[config.mk]
export PLATFORM = asap7
export DESIGN_NAME = ps2_scancode_decoder
export DESIGN_NICKNAME = d
export VERILOG_FILES = /design/src/rtl/ps2_scancode_decoder.sv
export SDC_FILE = /design/constraint.sdc
export NUM_CORES = 1
export LEC_CHECK = 0
export BUFFER_PORTS_ARGS = -buffer_cell BUFx2_ASAP7_75t_R
export CAP_MARGIN = 15
export CORE_MARGIN = 0.75
export CORE_UTILIZATION = 31
export CORNER = BC
export DETAILED_ROUTE_END_ITERATION = 8
export GPL_ROUTABILITY_DRIVEN = 0
export PLACE_DENSITY = 0.52
export SLEW_MARGIN = 5
export SYNTH_ARGS = -nofsm -noshare
export SYNTH_HDL_FRONTEND = slang
export SYNTH_SLANG_ARGS = --single-unit
[constraint.sdc]
# times in ps, capacitances in fF
create_clock -name CLK50 -period 280 [get_ports CLK50]
set_input_delay 14 -clock CLK50 [delete_from_list [all_inputs] [get_ports CLK50]]
set_output_delay 14 -clock CLK50 [all_outputs]
set_load 2 [all_outputs]
[src/rtl/ps2_scancode_decoder.sv]
// rtl/ps2_scancode_decoder.sv - PS/2 Set-2 scan-code sequence decoder with arrow-driven position counter
//
// Assembles received bytes (E0 / F0 prefixed sequences) into single key
// events, tracks the held state of the up/down arrow keys and steps a
// saturating position counter on extended arrow make codes.
//
// Ports:
//   CLK50           in   system clock, rising edge
//   reset           in   synchronous active-high reset
//   byte_valid      in   one-cycle strobe, byte_in valid
//   byte_in[7:0]    in   received byte
//   parity_err      in   qualifies byte_valid: byte failed parity/framing
//   key_valid       out  one-cycle strobe, completed key event
//   key_code[7:0]   out  final code byte of the last event
//   key_ext         out  last event was E0-prefixed
//   key_break       out  last event was a release (F0)
//   arrow_up_held   out  extended 75 currently pressed
//   arrow_down_held out  extended 72 currently pressed
//   pos[6:0]        out  saturating position counter, 0..POS_MAX
//   seq_error       out  one-cycle strobe, byte discarded or sequence aborted

module ps2_scancode_decoder #(
    parameter logic [15:0] TIMEOUT  = 16'd50000,
    parameter logic [6:0]  POS_MAX  = 7'd99,
    parameter logic [6:0]  POS_INIT = 7'd0
) (
    input  logic       CLK50,
    input  logic       reset,
    input  logic       byte_valid,
    input  logic [7:0] byte_in,
    input  logic       parity_err,
    output logic       key_valid,
    output logic [7:0] key_code,
    output logic       key_ext,
    output logic       key_break,
    output logic       arrow_up_held,
    output logic       arrow_down_held,
    output logic [6:0] pos,
    output logic       seq_error
);

    typedef enum logic [1:0] {
        S_IDLE    = 2'd0,
        S_EXT     = 2'd1,
        S_BRK     = 2'd2,
        S_EXT_BRK = 2'd3
    } state_t;

    state_t      state_q, state_d;
    logic [15:0] cnt_q, cnt_d;
    logic        key_valid_q, key_valid_d;
    logic [7:0]  key_code_q, key_code_d;
    logic        key_ext_q, key_ext_d;
    logic        key_break_q, key_break_d;
    logic        up_q, up_d;
    logic        down_q, down_d;
    logic [6:0]  pos_q, pos_d;
    logic        seq_error_q, seq_error_d;

    // Event request raised by the FSM decode, applied to the outputs below
    logic        ev;
    logic        ev_ext;
    logic        ev_brk;

    always_ff @(posedge CLK50) begin
        if (reset) begin
            state_q     <= S_IDLE;
            cnt_q       <= 16'd0;
            key_valid_q <= 1'b0;
            key_code_q  <= 8'h00;
            key_ext_q   <= 1'b0;
            key_break_q <= 1'b0;
            up_q        <= 1'b0;
            down_q      <= 1'b0;
            pos_q       <= POS_INIT;
            seq_error_q <= 1'b0;
        end else begin
            state_q     <= state_d;
            cnt_q       <= cnt_d;
            key_valid_q <= key_valid_d;
            key_code_q  <= key_code_d;
            key_ext_q   <= key_ext_d;
            key_break_q <= key_break_d;
            up_q        <= up_d;
            down_q      <= down_d;
            pos_q       <= pos_d;
            seq_error_q <= seq_error_d;
        end
    end

    always_comb begin
        state_d     = state_q;
        cnt_d       = cnt_q;
        key_valid_d = 1'b0;
        key_code_d  = key_code_q;
        key_ext_d   = key_ext_q;
        key_break_d = key_break_q;
        up_d        = up_q;
        down_d      = down_q;
        pos_d       = pos_q;
        seq_error_d = 1'b0;
        ev          = 1'b0;
        ev_ext      = 1'b0;
        ev_brk      = 1'b0;

        if (byte_valid) begin
            // Any byte restarts the prefix timeout, even a bad one
            cnt_d = 16'd0;
            if (parity_err) begin
                seq_error_d = 1'b1;
                state_d     = S_IDLE;
            end else begin
                unique case (state_q)
                    S_IDLE: begin
                        if (byte_in == 8'hE0) begin
                            state_d = S_EXT;
                        end else if (byte_in == 8'hF0) begin
                            state_d = S_BRK;
                        end else if (byte_in == 8'hAA || byte_in == 8'hFA ||
                                     byte_in == 8'hFC || byte_in == 8'hFE) begin
                            // Keyboard status/ack bytes: not key events
                            state_d = S_IDLE;
                        end else if (byte_in == 8'h00 || byte_in == 8'hFF) begin
                            seq_error_d = 1'b1;
                        end else begin
                            ev = 1'b1;
                        end
                    end
                    S_EXT: begin
                        if (byte_in == 8'hF0) begin
                            state_d = S_EXT_BRK;
                        end else if (byte_in == 8'hE0) begin
                            // Repeated E0 is tolerated
                            state_d = S_EXT;
                        end else if (byte_in == 8'h00 || byte_in == 8'hFF) begin
                            seq_error_d = 1'b1;
                            state_d     = S_IDLE;
                        end else begin
                            ev      = 1'b1;
                            ev_ext  = 1'b1;
                            state_d = S_IDLE;
                        end
                    end
                    S_BRK, S_EXT_BRK: begin
                        state_d = S_IDLE;
                        if (byte_in == 8'hE0 || byte_in == 8'hF0) begin
                            seq_error_d = 1'b1;
                        end else begin
                            ev     = 1'b1;
                            ev_brk = 1'b1;
                            ev_ext = (state_q == S_EXT_BRK);
                        end
                    end
                    default: state_d = S_IDLE;
                endcase
            end
        end else if (state_q != S_IDLE) begin
            // Abandon a dangling prefix; a byte in this cycle takes the branch above
            if (cnt_q == TIMEOUT - 16'd1) begin
                state_d     = S_IDLE;
                seq_error_d = 1'b1;
                cnt_d       = 16'd0;
            end else begin
                cnt_d = cnt_q + 16'd1;
            end
        end else begin
            cnt_d = 16'd0;
        end

        if (ev) begin
            key_valid_d = 1'b1;
            key_code_d  = byte_in;
            key_ext_d   = ev_ext;
            key_break_d = ev_brk;
            // Only extended arrows count; keypad 8/2 share the codes without E0
            if (ev_ext && byte_in == 8'h75) begin
                up_d = !ev_brk;
                if (!ev_brk && pos_q < POS_MAX) begin
                    pos_d = pos_q + 7'd1;
                end
            end
            if (ev_ext && byte_in == 8'h72) begin
                down_d = !ev_brk;
                if (!ev_brk && pos_q != 7'd0) begin
                    pos_d = pos_q - 7'd1;
                end
            end
        end
    end

    assign key_valid       = key_valid_q;
    assign key_code        = key_code_q;
    assign key_ext         = key_ext_q;
    assign key_break       = key_break_q;
    assign arrow_up_held   = up_q;
    assign arrow_down_held = down_q;
    assign pos             = pos_q;
    assign seq_error       = seq_error_q;

endmodule

==> results of run 1 <==
[cell usage after synthesis (all sizes together) (3+ instances only)]
| library cell | number | area share, % |
|---|---|---|
| DFFHQN | 39 | 36 |
| INV | 35 | 4.9 |
| NAND2 | 31 | 8.6 |
| AND3 | 22 | 6.1 |
| AND2 | 20 | 5.7 |
| OA211 | 13 | 4.8 |
| OR3 | 11 | 3.1 |
| OR2 | 10 | 2.8 |
| BUF | 7 | 1.8 |
| XNOR2 | 7 | 3.6 |
| AO21 | 6 | 1.7 |
| NOR2 | 6 | 1.7 |
| AND4 | 5 | 1.6 |
| OA21 | 5 | 1.6 |
| OR5 | 5 | 1.9 |
| AND5 | 4 | 2.0 |
| AO32 | 4 | 1.5 |
| AOI21 | 4 | 1.5 |
| NAND3 | 3 | 1.5 |
| OR4 | 3 | 0.97 |
[state kept, by name (all words and copies together) (netlist names)]
register,flops
arrow_down_held,1
arrow_up_held,1
cnt_q,16
key_break,1
key_code,8
key_ext,1
key_valid,1
pos,7
seq_error,1
state_q,2
[final cells by class]
class                   instances  area, sq um  area share (%)
flip-flops and latches         39         11.4            30.7
multi-input cells             171         18.0            48.7
repair buffers                 43         3.15            8.51
clock buffers                   6        0.598            1.61
well taps                      74         2.16            5.83
clock inverters                 2        0.175           0.473
inverters                      35         1.53            4.14
[path summary, 6_finish.rpt]
kind,cells past startpoint,slack [ps],startpoint,end
setup / recovery,6,37,cnt_q[0]$_SDFF_PP0_,cnt_q[15]$_SDFF_PP0_
hold / removal,4,2,reset,key_break$_SDFFE_PP0P_
setup reg to reg,6,37,cnt_q[0]$_SDFF_PP0_,cnt_q[15]$_SDFF_PP0_
hold reg to reg,2,48,key_break$_SDFFE_PP0P_,key_break$_SDFFE_PP0P_
[per-layer routing]
layer | up-vias | wire [um] | GRT usage (%) | share of wire [%]
M5 | 0 | 14 | 1.42 | 2.5
M6 | 0 | 0 | 0 | 0
M2 | 1174 | 249 | 11.7 | 45
M3 | 80 | 259 | 9.91 | 46
M4 | 25 | 34 | 2.20 | 6.1
M7 | - | 0 | 0 | 0
M1 | 950 | - | - | -
[power groups by stage]
| stage | sequential (W) | clock (W) | combinational (W) |
|---|---|---|---|
| 2_1_floorplan | 0.000224 | 0 | 0.0000278 |
| 3_3_place_gp | 0.000225 | 0 | 0.0000390 |
| 3_5_place_dp | 0.000225 | 0 | 0.0000389 |
| 4_1_cts | 0.000216 | 0.000136 | 0.0000418 |
| 5_1_grt | 0.000217 | 0.000143 | 0.0000442 |
| 6_report | 0.000216 | 0.000132 | 0.0000417 |
[critical path: cells and delay by family (launching register included)]
| kind | cells | cell delay (ps) |
|---|---|---|
| XOR/XNOR | 1 | 26 |
| flip-flops | 1 | 52 |
| AND/OR/NAND/NOR | 5 | 156 |
[per-stage QoR]
step	utilization, %	hold WS (ps)	total power, W	instances	worst slack, ps
6_report	36.9	2.38	0.000390	370	36.9
5_1_grt	36.9	1.90	0.000404	370	30.5
4_1_cts	36.8	1.19	0.000395	369	36.5
3_5_place_dp	35.4	25.1	0.000264	352	37.0
3_3_place_gp	35.4	24.8	0.000264	352	39.2
2_1_floorplan	-	8.73	0.000251	252	44.2
[logic make-up after synthesis]
logic type / share of synthesized area, %
XOR/XNOR: 4.58
flip-flops: 36.1
AO/OA/AOI/OAI: 16.2
AND/OR/NAND/NOR: 36.5
buffers and inverters: 6.62
==> flow_summary.json, run 1 <==
{
  "grt_usage_pct": 5.16,
  "slew_headroom_pct": 77.5,
  "pwr-share-seq_pct": 55.5,
  "slowest_stage": "DFFHQNx1",
  "port-buffer-count": 32,
  "p_int_w": 0.000287,
  "final_area_sq_um": 37.0,
  "core_area_sq_um": 100,
  "ys_warn_count": 1,
  "end_kind": "flip-flop",
  "leakage_nw": 22.8,
  "switching_share_pct": 26.3,
  "start_util_pct": 31.4,
  "ir_drop_mv": 2.65,
  "period_share_pct": 86.8,
  "cap_viol_max_count": 0,
  "rows": 37,
  "p_sw_w": 0.000103,
  "crit_required_ps": 313,
  "ys.flop_type": "DFFHQNx1",
  "status": "finished clean",
  "routed_wl_um": 557,
  "layout_common_cells": "BUFx2 (47), DFFHQNx1 (39), INVx1 (35)",
  "cts.clk_slew.worst_paths_ps": 30,
  "grt_pass1_wl_um": 930,
  "fmax_ghz": 4.11,
  "insertion_delay_ps": 40,
  "syn_nets": 264,
  "hold_class": "primary input to flip-flop",
  "die_w_um": 11.6,
  "ant_nets": 0,
  "synth_cell_types": 32,
  "crit_fanout": 5,
  "drt_iter0_drc": 32,
  "ios": 33,
  "cts_tree": "built",
  "n_fill_cell": 506,
  "async_flop_share_pct": 0,
  "die_y_um": 11.6,
  "via_count": 2229,
  "crit_arrival_ps": 276,
  "max_stage_delay_ps": 52,
  "postPlaceCellArea_sq_um": 35.5,
  "place.detailed.hpwl_um": 418,
  "synth-seq-area-share_pct": 36.1,
  "nets": 307,
  "finalHoldViolCount": 0,
  "vias_per_cell": 6.02,
  "cellPowerDensity_nw_per_um2": 10500,
  "clkPwrFrac_pct": 33.8,
  "synth_seq_cells": 39,
  "rsz0062_at_grt": "no",
  "diodes": 0,
  "clockBufferDepth": 2,
  "numCtsBuffers": 5,
  "cts_setup_buffers": 0,
  "syn_area_per_cell_sq_um": 0.125,
  "finalSetupViolations": 0,
  "htreeDepth": 2,
  "die_area_sq_um": 134,
  "cts_num_sinks": 39,
  "fin_skew_ps": 3.99,
  "totalNegativeSetupSlack_ps": 0,
  "cts_root_buffer": "BUFx2",
  "period_needed_ps": 243,
  "grt_pass1_vias": 2147,
  "route.detailed.drc": 0,
  "worst_setup_path_start_kind": "flip-flop",
  "syn-instance-count": 252,
  "drive_above_1_share_pct": 38.5,
  "wl_per_cell_um": 1.51,
  "ctsHoldBuffers": 9,
  "area_growth_pct": 17.5,
  "critPathKind": "flip-flop to flip-flop",
  "grt_start_max_net_pins": 23,
  "pwr-share-comb_pct": 10.7,
  "overflow": 0,
  "worst_pin_slew_ps": 72.1,
  "cts_resized": 0,
  "drtPass1Iterations": 4,
  "drv_slew": 0,
  "final_common_cell": "BUFx2",
  "crit_path_cell_trace": "OR5x1 -> OR5x1 -> OR3x1 -> OR3x1 -> XOR2x2 -> AND2x4",
  "synth_area_sq_um": 31.5
}
(Power assumes the default switching activity.)
==> run 2: changes to the inputs <==
--- a/config.mk
+++ b/config.mk
@@ -7,6 +7,7 @@
 export LEC_CHECK = 0
 export BUFFER_PORTS_ARGS = -buffer_cell BUFx2_ASAP7_75t_R
 export CAP_MARGIN = 15
+export CORE_ASPECT_RATIO = 0.9
 export CORE_MARGIN = 0.75
 export CORE_UTILIZATION = 31
 export CORNER = BC
==> run 2 against run 1 <==
  * Count of clock-buffer cells in the layout is the same
  * Setup slack lost 2.2 ps
  * Wire length grew 1.6%
  * Sequential share of layout area is essentially flat
  * Die area is essentially flat
  * Via count grew 0.81%
  * First-iteration DRC count grew 53%
  * Combinational power is essentially flat
  * Final cell count shrank 0.81%
  * Critical path type unchanged
  * Largest cell class unchanged
  * Highest routed layer unchanged
==> flow_summary.json, run 2 (synthesis results as in run 1) <==
{
  "status": "finished clean",
  "fmax_ghz": 4.08,
  "critPathKind": "flip-flop to flip-flop",
  "period_needed_ps": 245,
  "crit_arrival_ps": 278,
  "cap_viol_max_count": 0,
  "ios": 33,
  "postPlaceCellArea_sq_um": 35.5,
  "finalSetupViolations": 0,
  "cts.clk_slew.worst_paths_ps": 31,
  "finalHoldViolCount": 0,
  "reg2reg_to": "cnt_q[15]$_SDFF_PP0_",
  "final-seq-area_sq_um": 11.4,
  "grtUsagem3_pct": 9.73,
  "die_y_um": 11.1,
  "place.detailed.hpwl_um": 417,
  "reg2regPathDepth": 6,
  "grt_usage_pct": 5.23,
  "cts_tree": "built",
  "drtPass1Iterations": 2,
  "cts_root_buffer": "BUFx2",
  "cellPowerDensity_nw_per_um2": 10600,
  "ant_nets": 0,
  "largest_register_ffs": 16,
  "clockBufferDepth": 2,
  "totalNegativeSetupSlack_ps": 0,
  "nets": 308,
  "worst_pin_slew_ps": 49.0,
  "regMostFlops": "cnt_q",
  "cts_num_sinks": 39,
  "end_kind": "flip-flop",
  "numCtsBuffers": 5,
  "hold_depth": 4,
  "crit_path_cell_trace": "OR5x1 -> OR5x1 -> OR3x1 -> OR3x1 -> XOR2x2 -> AND2x4",
  "grt_start_max_net_pins": 23,
  "cp_num_buf_inv": 0,
  "crit_required_ps": 313,
  "grt_pass1_wl_um": 933,
  "core_area_sq_um": 100,
  "worstHoldEndpoint": "key_break$_SDFFE_PP0P_",
  "grt_pass1_vias": 2147,
  "post-route-util_pct": 37.0,
  "multiInputGateArea_sq_um": 18.0,
  "rsz0062_at_grt": "no",
  "dpl.cell_count": 349,
  "max_stage_delay_ps": 52,
  "routed_wl_um": 566,
  "crit_family": "simple AND/OR/NAND/NOR gates",
  "fin_skew_ps": 4.04,
  "crit_fanout": 5,
  "slowest_stage": "DFFHQNx1",
  "diodes": 0,
  "layout.cells.non_filler": 367,
  "n_fill_cell": 521,
  "ir_drop_mv": 3.71,
  "rrSetupSlack_ps": 35,
  "drive_above_1_share_pct": 38.7,
  "min_from": "reset",
  "start_util_pct": 31.5,
  "layout_common_cells": "BUFx2 (47), DFFHQNx1 (39), INVx1 (35)",
  "insertion_delay_ps": 41,
  "die_area_sq_um": 134,
  "final_common_cell": "BUFx2",
  "route.detailed.drc": 0,
  "final_area_sq_um": 37.0,
  "leakage_nw": 22.9,
  "vias_per_cell": 6.12,
  "via_count": 2247,
  "drv_slew": 0,
  "timing.rr.start": "cnt_q[0]$_SDFF_PP0_",
  "period_share_pct": 87.6,
  "die_w_um": 12.1,
  "slew_headroom_pct": 84.7,
  "worst_setup_path_start_kind": "flip-flop",
  "area_growth_pct": 17.5,
  "grt_use_m4_pct": 1.71,
  "rows": 35,
  "overflow": 0,
  "htreeDepth": 2,
  "use_m2_pct": 12.8,
  "hold_class": "primary input to flip-flop",
  "top_usage_layer": "M2",
  "drt_iter0_drc": 49,
  "wl_per_cell_um": 1.54,
  "port-buffer-count": 32
}
## run 2: cell type report
cell class	count	area share, %
clock buffers	6	1.62
inverters	35	4.14
flip-flops and latches	39	30.7
well taps	70	5.52
clock inverters	2	0.473
repair buffers	44	8.75
multi-input cells	171	48.8
## run 2: how the worst max path moves through the flow
stage	startpoint	end	cells after the start
global route	cnt_q[0]$_SDFF_PP0_	cnt_q[15]$_SDFF_PP0_	6
CTS	cnt_q[0]$_SDFF_PP0_	cnt_q[15]$_SDFF_PP0_	6
global placement	cnt_q[0]$_SDFF_PP0_	cnt_q[15]$_SDFF_PP0_	6
floorplan	cnt_q[0]$_SDFF_PP0_	cnt_q[15]$_SDFF_PP0_	6
finish	cnt_q[0]$_SDFF_PP0_	cnt_q[15]$_SDFF_PP0_	6
detailed placement	cnt_q[0]$_SDFF_PP0_	cnt_q[15]$_SDFF_PP0_	6
## run 2: power breakdown
part           switching, W  internal, W
clock network     0.0000799    0.0000539
registers        0.00000320     0.000213
logic             0.0000214    0.0000206
## run 2: timing repair
action / 4_1_cts / 5_1_grt
hold buffers: 9 / 1
resized for setup: 0 / 0
setup buffers: 0 / 0
hold endpoints to repair: 9 / 1
## run 2: per-stage QoR
stage | setup slack (ps) | hold slack (ps) | power [W]
floorplan | 44.2 | 8.73 | 0.000251
global placement | 38.9 | 24.5 | 0.000264
detailed placement | 36.5 | 24.9 | 0.000264
CTS | 35.6 | 0.781 | 0.000394
global route | 29.4 | 1.64 | 0.000404
finish | 34.7 | 1.90 | 0.000392
## run 2: routing by layer
| metal | wire length, um | up-vias |
|---|---|---|
| M7 | 0 | - |
| M6 | 0 | 0 |
| M5 | 10 | 0 |
| M4 | 33 | 23 |
| M3 | 259 | 87 |
| M2 | 262 | 1185 |
| M1 | - | 952 |
## run 2: tightest hold or removal path, delay by kind of cell
family | cells | cell delay (ps)
compound gates | 1 | 6
buf+inv | 3 | 36
==> run 3: changes to the inputs <==
--- a/config.mk
+++ b/config.mk
@@ -14,6 +14,7 @@
 export DETAILED_ROUTE_END_ITERATION = 8
 export GPL_ROUTABILITY_DRIVEN = 0
 export PLACE_DENSITY = 0.52
+export SETUP_SLACK_MARGIN = 40.0
 export SLEW_MARGIN = 5
 export SYNTH_ARGS = -nofsm -noshare
 export SYNTH_HDL_FRONTEND = slang
==> run 3 against run 2 <==
  * First-iteration DRC count up 10%
  * Global-route usage up 0.078 points
  * Setup slack better by 9.9 ps
  * Wire length up 1.6%
  * Combinational power about the same
  * Die area unchanged
  * Critical path depth unchanged
==> flow_summary.json, run 3 (synthesis results as in run 1) <==
{
  "routed_wl_um": 575,
  "crit_arrival_ps": 268,
  "drtPass1Iterations": 2,
  "worst_pin_slew_ps": 49.2,
  "cap_viol_max_count": 0,
  "drv_slew": 0,
  "critPathKind": "flip-flop to flip-flop",
  "rsz0062_at_grt": "no",
  "die_area_sq_um": 134,
  "insertion_delay_ps": 41,
  "crit_path_cell_trace": "OR5x1 -> OR5x1 -> OR3x1 -> OR3x1 -> XOR2x2 -> AND2x4",
  "cts.clk_slew.worst_paths_ps": 32,
  "overflow": 0,
  "totalNegativeSetupSlack_ps": 0,
  "switching_share_pct": 26.8,
  "slew_headroom_pct": 84.6,
  "vias_per_cell": 6.12,
  "grt_start_max_net_pins": 23,
  "diodes": 0,
  "core_area_sq_um": 100,
  "cts_num_sinks": 39,
  "area_growth_pct": 19.1,
  "numCtsBuffers": 5,
  "drt_iter0_drc": 54,
  "period_share_pct": 84.1,
  "setup_ws_ps": 44.7,
  "p_total_w": 0.000393,
  "nets": 314,
  "die_w_um": 12.1,
  "finalSetupViolations": 0,
  "status": "finished clean",
  "period_needed_ps": 235,
  "cellPowerDensity_nw_per_um2": 10500,
  "finalHoldViolCount": 0,
  "p_sw_w": 0.000105,
  "cts_resized": 0,
  "fin_skew_ps": 4.62,
  "route.detailed.drc": 0,
  "ant_nets": 0,
  "cp_num_buf_inv": 0,
  "port-buffer-count": 32,
  "grt_pass1_vias": 2184,
  "leakage_nw": 23.9,
  "slowest_stage": "OR5x1",
  "die_y_um": 11.1,
  "post-route-util_pct": 37.5,
  "crit_family": "simple AND/OR/NAND/NOR gates",
  "grt_pass1_wl_um": 946,
  "end_kind": "flip-flop",
  "dp_slack_ps": 36.5,
  "regMostFlops": "cnt_q",
  "n_fill_cell": 531,
  "crit_required_ps": 313,
  "final-seq-area_sq_um": 11.4,
  "cts_root_buffer": "BUFx2",
  "drive_above_1_share_pct": 39.9,
  "worst_setup_path_start_kind": "flip-flop",
  "via_count": 2283,
  "p_int_w": 0.000288,
  "htreeDepth": 2,
  "grt_usage_pct": 5.31,
  "final_common_cell": "BUFx2",
  "cts_tree": "built",
  "ios": 33,
  "rows": 35,
  "hold_class": "primary input to flip-flop",
  "pwr-share-comb_pct": 10.7,
  "clockBufferDepth": 2,
  "start_util_pct": 31.5,
  "fmax_ghz": 4.25,
  "max_stage_delay_ps": 44,
  "largest_register_ffs": 16,
  "layout_common_cells": "BUFx2 (47), DFFHQNx1 (39), INVx1 (35)",
  "ir_drop_mv": 3.74,
  "clkPwrFrac_pct": 34.3,
  "multiInputGateArea_sq_um": 18.0,
  "wl_per_cell_um": 1.54,
  "crit_fanout": 5,
  "pwr-share-seq_pct": 55.0,
  "place.detailed.hpwl_um": 417
}
-- run 3: changes by cell type in the layout (fill, tap and decap cells not counted) --
cell	before	now
BUFx3	2	8
-- run 3: worst min-delay path: stages --
cell and delay (ps):
BUFx2 10, BUFx2 12, BUFx2 14, AOI21x1 6
-- run 3: per-layer routing --
layer  GRT usage [%]  routed length (um)  vias up
M7                 0                   0        -
M6                 0                   0        0
M5              1.21                  10        0
M4              1.71                  33       24
M3              10.0                 267       99
M2              12.9                 264     1196
M1                 -                   -      964
-- run 3: final timing paths --
| check | from | endpoint | slack (ps) | cells past startpoint |
|---|---|---|---|---|
| setup / recovery | cnt_q[0]$_SDFF_PP0_ | cnt_q[15]$_SDFF_PP0_ | 45 | 6 |
| hold / removal | reset | key_break$_SDFFE_PP0P_ | 2 | 4 |
| setup reg to reg | cnt_q[0]$_SDFF_PP0_ | cnt_q[15]$_SDFF_PP0_ | 45 | 6 |
| hold reg to reg | key_break$_SDFFE_PP0P_ | key_break$_SDFFE_PP0P_ | 48 | 2 |
-- run 3: area by class of cell --
cell class                      count  area share [%]
Clock buffer                        6            1.59
Clock inverter                      2           0.466
Inverter                           35            4.08
Multi-Input combinational cell    171            48.1
Sequential cell                    39            30.3
Tap cell                           70            5.44
Timing Repair Buffer               50            10.0
-- run 3: timing repair --
action / CTS / global route
gates cloned: 0 / 0
endpoints found under the setup margin: 1 / 1
hold buffers: 9 / 1
hold endpoints to repair: 9 / 1
pin swaps: 0 / 2
setup buffers: 4 / 2
-- run 3: power by group through the flow --
stage	Sequential (W)	Combinational [W]	Clock [W]
after CTS	0.000216	0.0000422	0.000136
after global routing	0.000217	0.0000445	0.000143
after detailed placement	0.000225	0.0000394	0
after global placement	0.000225	0.0000393	0
after floorplan	0.000224	0.0000278	0
final	0.000216	0.0000421	0.000135
-- run 3: per-stage QoR --
step | cell area [sq um] | cells | hold slack, ps
5_1_grt | 37.5 | 373 | 1.64
3_5_place_dp | 35.5 | 349 | 24.9
3_3_place_gp | 35.5 | 349 | 24.5
2_1_floorplan | 31.5 | 252 | 8.73
6_report | 37.5 | 373 | 1.74
4_1_cts | 37.3 | 370 | 0.781
